**src/rtl/csr_file_mtrap_pkg.sv**
```systemverilog
// Machine-mode CSR file shared definitions:
// CSR addresses, cause codes, mstatus bits, Zicsr funct3 encodings.
package grande_risco_csr_pkg;

  localparam logic [11:0] CSR_MSTATUS  = 12'h300;
  localparam logic [11:0] CSR_MISA     = 12'h301;
  localparam logic [11:0] CSR_MIE      = 12'h304;
  localparam logic [11:0] CSR_MTVEC    = 12'h305;
  localparam logic [11:0] CSR_MCNTINH  = 12'h320;
  localparam logic [11:0] CSR_MSCRATCH = 12'h340;
  localparam logic [11:0] CSR_MEPC     = 12'h341;
  localparam logic [11:0] CSR_MCAUSE   = 12'h342;
  localparam logic [11:0] CSR_MTVAL    = 12'h343;
  localparam logic [11:0] CSR_MIP      = 12'h344;
  localparam logic [11:0] CSR_MVENDOR  = 12'hF11;
  localparam logic [11:0] CSR_MARCHID  = 12'hF12;
  localparam logic [11:0] CSR_MIMPID   = 12'hF13;
  localparam logic [11:0] CSR_MHARTID  = 12'hF14;

  localparam logic [31:0] CAUSE_MSI = 32'h8000_0003;
  localparam logic [31:0] CAUSE_MTI = 32'h8000_0007;
  localparam logic [31:0] CAUSE_MEI = 32'h8000_000B;

  localparam int MST_MIE  = 3;
  localparam int MST_MPIE = 7;
  localparam int IRQ_MSI  = 3;
  localparam int IRQ_MTI  = 7;
  localparam int IRQ_MEI  = 11;

  localparam logic [31:0] MIE_MASK = 32'h0000_0888;

  typedef enum logic [2:0] {
    CSR_RW  = 3'b001,
    CSR_RS  = 3'b010,
    CSR_RC  = 3'b011,
    CSR_RWI = 3'b101,
    CSR_RSI = 3'b110,
    CSR_RCI = 3'b111
  } csr_op_e;

endpackage

```
**src/rtl/csr_file_mtrap_if.sv**
```systemverilog
// CSR op request/response bus between the
// execute stage (master) and the CSR file (slave).
interface csr_file_mtrap_if;
  import grande_risco_csr_pkg::*;

  logic        csr_req;
  logic [2:0]  csr_func3;
  logic [4:0]  csr_src_idx;
  logic [11:0] csr_addr;
  logic [31:0] csr_wdata;
  logic [31:0] csr_rdata;
  logic        csr_done;
  logic        csr_illegal;

  modport master (
    output csr_req, csr_func3, csr_src_idx,
    output csr_addr, csr_wdata,
    input  csr_rdata, csr_done, csr_illegal
  );

  modport slave (
    input  csr_req, csr_func3, csr_src_idx,
    input  csr_addr, csr_wdata,
    output csr_rdata, csr_done, csr_illegal
  );
endinterface

```
**src/rtl/csr_file_mtrap_counter.sv**
```systemverilog
// One W-bit hardware counter with independent
// 32-bit low / upper-part write ports.
module csr_counter
  import grande_risco_csr_pkg::*;
#(
  parameter int W = 64
) (
  input  logic         clk,
  input  logic         rst_n,
  input  logic         inc,
  input  logic         inhibit,
  input  logic         wr_lo,
  input  logic         wr_hi,
  input  logic [31:0]  wdata,
  output logic [W-1:0] value
);

  localparam logic [W-1:0] ONE = 1;

  logic [W-33:0] wd_hi;
  assign wd_hi = (W-32)'(wdata);

  // A write to either half replaces that half and suppresses the count.
  always_ff @(posedge clk) begin
    if (!rst_n)
      value <= '0;
    else if (wr_lo)
      value[31:0] <= wdata;
    else if (wr_hi)
      value[W-1:32] <= wd_hi;
    else if (inc && !inhibit)
      value <= value + ONE;
  end

endmodule

```
**src/rtl/csr_file_mtrap.sv**
```systemverilog
// Machine-mode CSR file: Zicsr ops, trap entry/MRET,
// interrupt pending/enable and hardware counters.
module csr_file_mtrap
  import grande_risco_csr_pkg::*;
#(
  parameter int          NUM_HPM     = 4,
  parameter int          CNT_WIDTH   = 64,
  parameter logic [31:0] MISA_VALUE  = 32'h4000_1127,
  parameter bit          VECTORED_OK = 1'b1
) (
  input  logic              clk,
  input  logic              rst_n,
  csr_file_mtrap_if.slave   csr,
  input  logic              instret_inc,
  input  logic [(NUM_HPM>0 ? NUM_HPM : 1)-1:0] hpm_event,
  input  logic              trap_req,
  input  logic [31:0]       trap_cause,
  input  logic [31:0]       trap_pc,
  input  logic [31:0]       trap_val,
  input  logic              mret_req,
  output logic              redirect,
  output logic [31:0]       redirect_pc,
  input  logic              irq_ext,
  input  logic              irq_timer,
  input  logic              irq_soft,
  output logic              irq_take,
  output logic [31:0]       irq_cause
);

  localparam int NC = NUM_HPM + 2;
  localparam logic [31:0] MINH_MASK =
    32'h5 | (((32'd1 << NUM_HPM) - 32'd1) << 3);

  logic        mst_mie, mst_mpie;
  logic [31:0] mie_q, mtvec_q, mscratch_q, mepc_q;
  logic [31:0] mcause_q, mtval_q, minh_q, mip_q;
  logic [CNT_WIDTH-1:0] cnt_val [NC];
  logic [63:0] cnt_sel;
  logic [31:0] old_v, src, wv, mstatus_rd;
  logic [31:0] tvec_base, trap_tgt;
  logic [2:0]  pend;
  logic        known, wr_intent, bad_f3, illegal;
  logic        do_wr, cnt_rng, cnt_wr;
  logic [4:0]  k;
  csr_op_e     op;

  assign op = csr_op_e'(csr.csr_func3);
  assign k  = csr.csr_addr[4:0];

  assign src = csr.csr_func3[2] ? {27'b0, csr.csr_src_idx}
                                : csr.csr_wdata;
  assign wr_intent = (csr.csr_func3[1:0] == 2'b01)
                  || (csr.csr_src_idx != 5'd0);
  assign bad_f3 = (csr.csr_func3[1:0] == 2'b00);
  assign cnt_rng = (csr.csr_addr[11:8] == 4'hB
                 || csr.csr_addr[11:8] == 4'hC)
                 && csr.csr_addr[6:5] == 2'b00;

  assign mstatus_rd = {19'b0, 2'b11, 3'b0, mst_mpie,
                       3'b0, mst_mie, 3'b0};

  // Unimplemented counter slots (and time) read as zero.
  always_comb begin
    cnt_sel = '0;
    if (k == 5'd0) cnt_sel = 64'(cnt_val[0]);
    if (k == 5'd2) cnt_sel = 64'(cnt_val[1]);
    for (int i = 0; i < NUM_HPM; i++)
      if (k == 5'(i + 3)) cnt_sel = 64'(cnt_val[i+2]);
  end

  always_comb begin
    known = 1'b1;
    old_v = '0;
    case (csr.csr_addr)
      CSR_MSTATUS:  old_v = mstatus_rd;
      CSR_MISA:     old_v = MISA_VALUE;
      CSR_MIE:      old_v = mie_q;
      CSR_MTVEC:    old_v = mtvec_q;
      CSR_MCNTINH:  old_v = minh_q;
      CSR_MSCRATCH: old_v = mscratch_q;
      CSR_MEPC:     old_v = mepc_q;
      CSR_MCAUSE:   old_v = mcause_q;
      CSR_MTVAL:    old_v = mtval_q;
      CSR_MIP:      old_v = mip_q;
      CSR_MVENDOR, CSR_MARCHID,
      CSR_MIMPID, CSR_MHARTID: old_v = '0;
      default: begin
        if (cnt_rng)
          old_v = csr.csr_addr[7] ? cnt_sel[63:32]
                                  : cnt_sel[31:0];
        else
          known = 1'b0;
      end
    endcase
  end

  always_comb begin
    wv = src;
    unique case (1'b1)
      (op == CSR_RS) || (op == CSR_RSI): wv = old_v | src;
      (op == CSR_RC) || (op == CSR_RCI): wv = old_v & ~src;
      default:                           wv = src;
    endcase
  end

  assign illegal = !known || bad_f3
                || (csr.csr_addr[11:10] == 2'b11 && wr_intent);
  assign do_wr = csr.csr_req && !illegal && wr_intent
              && !trap_req && !mret_req;
  assign cnt_wr = do_wr && csr.csr_addr[11:8] == 4'hB;

  assign tvec_base = {mtvec_q[31:2], 2'b00};
  assign trap_tgt = (mtvec_q[0] && trap_cause[31])
    ? tvec_base + {25'b0, trap_cause[4:0], 2'b00}
    : tvec_base;

  assign pend = {mip_q[IRQ_MEI] & mie_q[IRQ_MEI],
                 mip_q[IRQ_MTI] & mie_q[IRQ_MTI],
                 mip_q[IRQ_MSI] & mie_q[IRQ_MSI]};
  assign irq_take = (|pend) && mst_mie;
  assign irq_cause = pend[2] ? CAUSE_MEI :
                     pend[0] ? CAUSE_MSI :
                     pend[1] ? CAUSE_MTI : 32'h0;

  always_ff @(posedge clk) begin
    if (!rst_n) begin
      mst_mie         <= 1'b0;
      mst_mpie        <= 1'b0;
      mie_q           <= '0;
      mtvec_q         <= '0;
      mscratch_q      <= '0;
      mepc_q          <= '0;
      mcause_q        <= '0;
      mtval_q         <= '0;
      minh_q          <= '0;
      mip_q           <= '0;
      csr.csr_done    <= 1'b0;
      csr.csr_rdata   <= '0;
      csr.csr_illegal <= 1'b0;
      redirect        <= 1'b0;
      redirect_pc     <= '0;
    end else begin
      mip_q <= {20'b0, irq_ext, 3'b0, irq_timer,
                3'b0, irq_soft, 3'b0};
      csr.csr_done    <= csr.csr_req;
      csr.csr_rdata   <= csr.csr_req ? old_v : '0;
      csr.csr_illegal <= csr.csr_req && illegal;
      redirect        <= trap_req || mret_req;
      redirect_pc     <= trap_req ? trap_tgt :
                         mret_req ? mepc_q : '0;
      if (trap_req) begin
        mepc_q   <= trap_pc & ~32'd1;
        mcause_q <= trap_cause;
        mtval_q  <= trap_val;
        mst_mpie <= mst_mie;
        mst_mie  <= 1'b0;
      end else if (mret_req) begin
        mst_mie  <= mst_mpie;
        mst_mpie <= 1'b1;
      end else if (do_wr) begin
        case (csr.csr_addr)
          CSR_MSTATUS: begin
            mst_mie  <= wv[MST_MIE];
            mst_mpie <= wv[MST_MPIE];
          end
          CSR_MIE:      mie_q <= wv & MIE_MASK;
          CSR_MTVEC:    mtvec_q <= {wv[31:2], 1'b0,
                                    wv[0] & VECTORED_OK};
          CSR_MCNTINH:  minh_q <= wv & MINH_MASK;
          CSR_MSCRATCH: mscratch_q <= wv;
          CSR_MEPC:     mepc_q <= wv & ~32'd1;
          CSR_MCAUSE:   mcause_q <= wv;
          CSR_MTVAL:    mtval_q <= wv;
          default: ;
        endcase
      end
    end
  end

  // Slot K is both the address offset and the mcountinhibit bit.
  for (genvar j = 0; j < NC; j++) begin : g_cnt
    localparam int K = (j == 0) ? 0 : (j == 1) ? 2 : j + 1;
    logic inc;
    if (j == 0) begin : g_cy
      assign inc = 1'b1;
    end else if (j == 1) begin : g_ir
      assign inc = instret_inc;
    end else begin : g_hpm
      assign inc = hpm_event[j-2];
    end
    csr_counter #(.W(CNT_WIDTH)) u_cnt (
      .clk     (clk),
      .rst_n   (rst_n),
      .inc     (inc),
      .inhibit (minh_q[K]),
      .wr_lo   (cnt_wr && !csr.csr_addr[7] && k == 5'(K)),
      .wr_hi   (cnt_wr && csr.csr_addr[7] && k == 5'(K)),
      .wdata   (wv),
      .value   (cnt_val[j])
    );
  end

endmodule

```
**src/flat_wrapper.sv**
```systemverilog
// flat-port wrapper written by rule: the top's interface ports become plain ports
module csr_file_mtrap_flat import grande_risco_csr_pkg::*;
#(
  parameter int          NUM_HPM     = 4,
  parameter int          CNT_WIDTH   = 64,
  parameter logic [31:0] MISA_VALUE  = 32'h4000_1127,
  parameter bit          VECTORED_OK = 1'b1
)
  (clk, rst_n, instret_inc, hpm_event, trap_req, trap_cause, trap_pc, trap_val, mret_req, redirect, redirect_pc, irq_ext, irq_timer, irq_soft, irq_take, irq_cause, csr_csr_req, csr_csr_func3, csr_csr_src_idx, csr_csr_addr, csr_csr_wdata, csr_csr_rdata, csr_csr_done, csr_csr_illegal);
  csr_file_mtrap_if csr_i ();
  input  logic clk;
  input  logic rst_n;
  input  logic instret_inc;
  input  logic [(NUM_HPM>0 ? NUM_HPM : 1)-1:0] hpm_event;
  input  logic trap_req;
  input  logic [31:0] trap_cause;
  input  logic [31:0] trap_pc;
  input  logic [31:0] trap_val;
  input  logic mret_req;
  output logic redirect;
  output logic [31:0] redirect_pc;
  input  logic irq_ext;
  input  logic irq_timer;
  input  logic irq_soft;
  output logic irq_take;
  output logic [31:0] irq_cause;
  input wire logic [$bits(csr_i.csr_req)-1:0] csr_csr_req;
  input wire logic [$bits(csr_i.csr_func3)-1:0] csr_csr_func3;
  input wire logic [$bits(csr_i.csr_src_idx)-1:0] csr_csr_src_idx;
  input wire logic [$bits(csr_i.csr_addr)-1:0] csr_csr_addr;
  input wire logic [$bits(csr_i.csr_wdata)-1:0] csr_csr_wdata;
  output wire logic [$bits(csr_i.csr_rdata)-1:0] csr_csr_rdata;
  output wire logic [$bits(csr_i.csr_done)-1:0] csr_csr_done;
  output wire logic [$bits(csr_i.csr_illegal)-1:0] csr_csr_illegal;
  assign csr_i.csr_req = csr_csr_req;
  assign csr_i.csr_func3 = csr_csr_func3;
  assign csr_i.csr_src_idx = csr_csr_src_idx;
  assign csr_i.csr_addr = csr_csr_addr;
  assign csr_i.csr_wdata = csr_csr_wdata;
  assign csr_csr_rdata = csr_i.csr_rdata;
  assign csr_csr_done = csr_i.csr_done;
  assign csr_csr_illegal = csr_i.csr_illegal;
  csr_file_mtrap #(.NUM_HPM(NUM_HPM), .CNT_WIDTH(CNT_WIDTH), .MISA_VALUE(MISA_VALUE), .VECTORED_OK(VECTORED_OK)) u_core (.clk(clk), .rst_n(rst_n), .csr(csr_i), .instret_inc(instret_inc), .hpm_event(hpm_event), .trap_req(trap_req), .trap_cause(trap_cause), .trap_pc(trap_pc), .trap_val(trap_val), .mret_req(mret_req), .redirect(redirect), .redirect_pc(redirect_pc), .irq_ext(irq_ext), .irq_timer(irq_timer), .irq_soft(irq_soft), .irq_take(irq_take), .irq_cause(irq_cause));
endmodule
```
**config.mk**
```make
export PLATFORM = asap7
export DESIGN_NAME = csr_file_mtrap_flat
export DESIGN_NICKNAME = d
export VERILOG_FILES = /design/src/rtl/csr_file_mtrap_pkg.sv /design/src/rtl/csr_file_mtrap_if.sv /design/src/rtl/csr_file_mtrap_counter.sv /design/src/rtl/csr_file_mtrap.sv /design/src/flat_wrapper.sv
export SDC_FILE = /design/constraint.sdc
export NUM_CORES = 2
export LEC_CHECK = 0
export BUFFER_PORTS_ARGS = -buffer_cell BUFx4_ASAP7_75t_R
export CAP_MARGIN = 10
export CORE_MARGIN = 2.5
export CORE_UTILIZATION = 62
export CORNER = BC
export CTS_CLUSTER_DIAMETER = 8
export DETAILED_ROUTE_END_ITERATION = 16
export PLACE_DENSITY = 0.83
export REMOVE_ABC_BUFFERS = 1
export SYNTH_ARGS = -nofsm -noshare
export SYNTH_HDL_FRONTEND = slang
export SYNTH_SLANG_ARGS = --single-unit
export TNS_END_PERCENT = 5
```
**constraint.sdc**
```tcl
# times in ps, capacitances in fF
create_clock -name clk -period 473 [get_ports clk]
set_input_delay 23.65 -clock clk [delete_from_list [all_inputs] [get_ports clk]]
set_output_delay 23.65 -clock clk [all_outputs]
set_load 0.5 [all_outputs]
```
-- Word-level counts from Yosys, hierarchy flattened
Index checks and enable logic that the tools add are counted.
- output and inout bits: 100
- logic and storage cells: 242
- ROM bits: 0
- bits in writable memories: 0
- input bits: 161
- flip-flop bits (word level): 652
- memories: 0
- bits in latches: 0
- reductions and logical operators: 94
- shifts and indexed selects: 0
- bitwise operators: 15
- multipliers: 0
- eq/ne operators: 36
- divide/modulo/power cells: 0
- $add $sub $neg: 7
- $lt $le $gt $ge: 0
- multiplexer cells: 62
- operators with widths (kind ; number):
    2-to-1 mux 32 bit ; 39
    2-to-1 mux 64 bit ; 12
    adder 64 x 1 -> 64 bit (second input constant) ; 6
    one-hot mux 32 bit (11 select lines) ; 1
    equality test 12 x 10 -> 1 bit (second input constant) ; 10
    one-hot mux 32 bit (2 select lines) ; 1
    equality test 12 bit (second input constant) ; 4
    adder 32 x 7 -> 32 bit ; 1
    bitwise AND 32 bit ; 1
    inverter 32 bit ; 1
    OR 32 bit ; 1
    nonzero test 2 bit ; 16
    AND reduction 2 bit ; 15
    logical AND 1 bit ; 29
    inequality test 2 bit (second input constant) ; 9
    AND reduction 4 bit ; 4
    equality test 5 x 3 -> 1 bit (second input constant) ; 3
    OR reduction 14 bit ; 1
    equality test 5 x 2 -> 1 bit (second input constant) ; 2
    logical NOT 1 bit ; 10
    2-to-1 mux 1 bit ; 9
    inverter 1 bit ; 9
    AND reduction 3 bit ; 3
    equality test 4 bit (second input constant) ; 2
    other kinds (13) ; 25

-- Logic depth before layout (Yosys ltp)
- depth after elaboration: 18
- depth in mapped cells: 13
- mapped depth without buffers: 12

-- By module
A second synthesis with hierarchy kept.
- cell total of the unflattened synthesis: 5750
- area, all modules: 659.891 um^2
- modules (own cells, without submodules) (module ; sequential area each (um^2) ; cells an instance ; area an instance (um^2) ; instances):
    csr_counter ; 18.662 ; 588 ; 66.937 ; 6
    csr_file_mtrap ; 69.401 ; 2222 ; 258.270 ; 1

-- Least setup slack after synthesis
No wires, ideal clock.
- kind: reg2reg
- start point: reg u_core.mtvec_q[2]
- end point: reg u_core.redirect_pc[27]
- slack: 128.1 ps
- setup time: 15.4 ps
- clock period less this slack: 344.9 ps
- cell stages (with the launch flop): 14
- data arrival time: 329.5 ps
- path through: DFFHQNx1 > INVx1 > AND2x2 > FAx1 > INVx1 > FAx1 > MAJx2 > MAJx2 > OR3x1 > BUFx2 > OR5x1 > OR5x1 > XOR2x2 > AO32x1
- word-level cells in the longest chain between the ends: 3
- ends and longest elaborated chain (item ; line ; RTL):
    from (decl) ; csr_file_mtrap.sv:35 ; logic [31:0] mie_q, mtvec_q, mscratch_q, mepc_q;
    from (signal assigned) ; csr_file_mtrap.sv:167 ; CSR_MTVEC: mtvec_q <= {wv[31:2], 1'b0,
    adder 32 x 7 -> 32 bit ; csr_file_mtrap.sv:114 ; ? tvec_base + {25'b0, trap_cause[4:0], 2'b00}
    2-to-1 mux 32 bit ; csr_file_mtrap.sv:114 ;
    2-to-1 mux 32 bit ; csr_file_mtrap.sv:149 ; redirect_pc <= trap_req ? trap_tgt :
    to (signal assigned) ; csr_file_mtrap.sv:149 ;
    to (decl) ; csr_file_mtrap.sv:22 ; output logic [31:0] redirect_pc,
No other way between the ends.
A chain may end at the register's enable or synchronous reset.

-- Final worst setup path
- start point: reg u_core.g_cnt[0].u_cnt.value[0]
- end point: reg u_core.g_cnt[0].u_cnt.value[36]
- word-level cells in the longest chain between the ends: 3
- ends and longest elaborated chain (item ; line ; RTL):
    from (decl) ; csr_file_mtrap_counter.sv:15 ; output logic [W-1:0] value
    from (signal assigned) ; csr_file_mtrap_counter.sv:28 ; value[31:0] <= wdata;
    from (signal, indexed assignment) ; csr_file_mtrap_counter.sv:30 ; value[W-1:32] <= wd_hi;
    from (signal assigned) ; csr_file_mtrap_counter.sv:32 ; value <= value + ONE;
    adder 64 x 1 -> 64 bit ; csr_file_mtrap_counter.sv:32 ;
    2-to-1 mux 64 bit ; csr_file_mtrap_counter.sv:31 ; else if (inc && !inhibit)
    2-to-1 mux 32 bit ; csr_file_mtrap_counter.sv:29 ; else if (wr_hi)
No other way between the ends. The select of a mux whose other input is x is not followed.

==> summary.txt <==
status = complete, no violations
Most Crowded Layer GR = M2
mapped cell area = 635 µm²
M4 routed WL = 4810 µm
pwr/cell area = 6980 nW/µm²
vias in the first global route = 49,900
FP Rows = 117
fmax = 2580 MHz
fraction of registers with async set/reset = 0
Worst Tran Pin Value = 316 ps
slowest CP cell = OR5x1
crit path DAT = 459 ps
Tot GR Track Use = 0.186
PnR worst setup slack = 85.7 ps
Fin. Hold Viols = 0
MaxCap Viol Count = 0
area grow syn2layout = 7.00%
clk slew on worst S/H paths = 18 ps
H-Tree Depth = 2
post-synthesis cell count = 5,480
post-synth top area share = 0.286
cell taking the most area after synthesis = DFFHQNx1
switching share of power = 0.285
DP Worst Slack = 59.3 ps
dpl hpwl = 15,900 µm
post-synthesis sequential area ratio = 0.286
Root Buffer = BUFx8
Area after DPL = 640 µm²
crit-path most repeated cell = OR5x1
final WL = 22,500 µm
Die Wd = 37.0 µm
wl on M2 = 6010 µm
post-CTS sizing = 0
grt M2 use = 0.389
Clock Path Buffers = 3
M4 Use GR = 0.0950
wire per inst = 3.79 µm
R2R depth = 8
DRC = 0
CTS tree = done
nets = 5,774
Switch Pwr = 1.35 mW
crit-path cells = OR5x1 -> OR4x1 -> OR5x1 -> OR3x1 -> OR5x1 -> OA21x2 -> OA211x2 -> AO21x1
vias per inst = 10.2
Worst slew margin = 0.0139
clock skew = 11.5 ps
Buf+Inv Stages, Crit Path = 0
Core Util, Final = 0.673
Worst Setup Start Kind = register
final setup fails = 0
leakage power = 456 nW
CP top delay family = simple AND/OR/NAND/NOR gates
largest net degree at the start of global routing = 123
Worst EP required = 545 ps
Num CTS Buffers = 46
FF-to-FF Start = u_core.g_cnt[0].u_cnt.value[0]
initial core utilization = 0.629
critical path capture point type = register
Die ar. = 1370 µm²
hold_ws = 3.08 ps
synthesized area per cell = 0.116 µm²
IO Pins = 261
Placeable Area = 1010 µm²
Cell Int Power = 3.39 mW
cts hold-fix bufs = 231
Routed Antenna Nets = 0
Peak VDD IR = 6780 µV
yosys warns = 1
crit path max fanout = 11
CP Class = register to register
GPL Wtd Cong = 0.689
synth unique cells = 51
Routed M3 length = 10,200 µm
Worst Setup SP = u_core.g_cnt[0].u_cnt.value[0]
first-pass GRT wire length = 31,400 µm
postcts setup bufs = 0
Final period util = 0.819
Initial DRC Count = 2,349
Reg power frac = 0.444
logic gate share of total power = 0.140
DRT Pass-1 Iters = 5
Hold Path Class = input port to register
share of cells above drive strength 1 = 0.289
clock power share = 0.417
top area cells in the synthesized netlist = DFFHQNx1, AO21x1, OA211x2
Final Max Slew Viols = 0
Final min period = 387 ps
Clk Latency, worst-skew pair = 83 ps
GR Layer Usage M3 = 0.357
reg-to-reg endpoint = u_core.g_cnt[0].u_cnt.value[36]
setup TNS = 0 ps
setup slack, reg-to-reg = 86 ps
Final Instance Area = 679 µm²
RSZ-0062 raised after global routing = no
GR Overflow Total = 0
PortBufs = 231
clock sinks = 622
height of the die = 37.0 µm
critical path endpoint = u_core.g_cnt[0].u_cnt.value[36]
Vias = 60,400
ys flop type = DFFHQNx1
CP peak stage delay = 60 ps
Yosys reg bits = 622
n_diodes = 0
WP depth = 8
==> flip-flops by register name, summed over array words and instances (netlist names), 3 cells and up <==
signal and count:
u_core.mepc_q 31, u_core.redirect_pc 31, u_core.csr.csr_rdata 32, u_core.mscratch_q 32
u_core.mtval_q 32, u_core.mcause_q 32, u_core.minh_q 6, u_core.mip_q 3
u_core.mie_q 3, u_core.mtvec_q 31, u_core.g_cnt.u_cnt.value 384
==> area by class of cell <==
class / count / area (µm²)
Multi-Input combinational cell: 3823 / 390
Fill cell: 5039 / 329
Sequential cell: 622 / 181
Timing Repair Buffer: 594 / 53.6
Inverter: 496 / 21.7
Clock buffer: 58 / 16.7
Tap cell: 293 / 8.54
Clock inverter: 26 / 5.57
Tie cell: 28 / 1.22
==> how the worst min path moves through the flow <==
stage	from	end	slack, ps	cells past startpoint
after detailed placement	irq_soft	u_core.mip_q[3]	43	2
after global placement	irq_ext	u_core.mip_q[11]	43	2
after CTS	trap_cause[8]	u_core.mcause_q[8]	0.2	5
after global routing	trap_pc[9]	u_core.mepc_q[9]	0.4	5
final	trap_cause[8]	u_core.mcause_q[8]	3	5
after floorplan	rst_n	u_core.mepc_q[3]	23	1
==> logic make-up after synthesis <==
kind of cell / share of synthesized area
AO/OA/AOI/OAI: 0.320
other: 0.0000689
buffers and inverters: 0.0993
XOR/XNOR: 0.00836
flip-flops: 0.286
AND/OR/NAND/NOR: 0.285
adder cells (fa/ha/maj): 0.00168
==> Yosys cell counts (33+ instances only) <==
library cell and instances:
OR5x1 100, OR2x2 113, AND3x1 265, AO221x1 33, AND4x1 71, OR3x1 298, AO32x1 264, BUFx2 448
AND5x1 34, OA22x2 49, NOR2x1 128, DFFHQNx1 622, OAI21x1 121, BUFx3 78, OR4x1 319, AO21x1 749
NAND2x1 320, INVx1 495, AO22x1 46, AOI21x1 46, OA211x2 314, OA21x2 132, AND2x2 224, OA222x2 51
==> metrics by stage <==
step,std cells,total power [mW]
floorplan,4969,2.53
global route,5940,4.78
global placement,5625,2.75
finish,5940,4.74
CTS,5940,4.68
detailed placement,5625,2.76
==> routing by layer <==
layer	up-vias	part of all wire
M6	0	0.0032
M4	1014	0.21
M5	59	0.066
M7	-	0
M1	20500	-
M3	7661	0.45
M2	31100	0.27
==> placed cells by master, fill, tap and decap left out, types with 10 or more instances in the layout <==
master and n:
AO21x1 749, DFFHQNx1 622, INVx1 493, NAND2x1 319, OR4x1 318, OA211x2 314, OR3x1 295, AND3x1 265
AO32x1 264, BUFx2 234, BUFx4 230, AND2x2 224, OA21x2 132, NOR2x1 128, OAI21x1 121, OR2x2 113
BUFx3 106, OR5x1 100, AND4x1 71, OA222x2 51, OA22x2 49, AOI21x1 46, AO22x1 46, BUFx16f 42
AND5x1 34, AO221x1 33, TIELOx1 28, BUFx6f 26, NOR3x1 25, XOR2x2 25, AOI211x1 22, AOI22x1 11
NAND3x1 10
==> tightest hold or removal path, cell delays in order <==
cell and delay [ps]:
BUFx2 11, BUFx4 17, BUFx2 12, AND2x2 13, OA211x2 21
==> power by group through the flow <==
stage	Sequential, mW	Combinational (mW)	Clock, mW
5_1_grt	2.10	0.667	2.01
4_1_cts	2.10	0.635	1.95
3_5_place_dp	2.16	0.592	0
3_3_place_gp	2.16	0.587	0
6_report	2.10	0.662	1.97
2_1_floorplan	2.15	0.375	0
(Power assumes the default switching activity.)
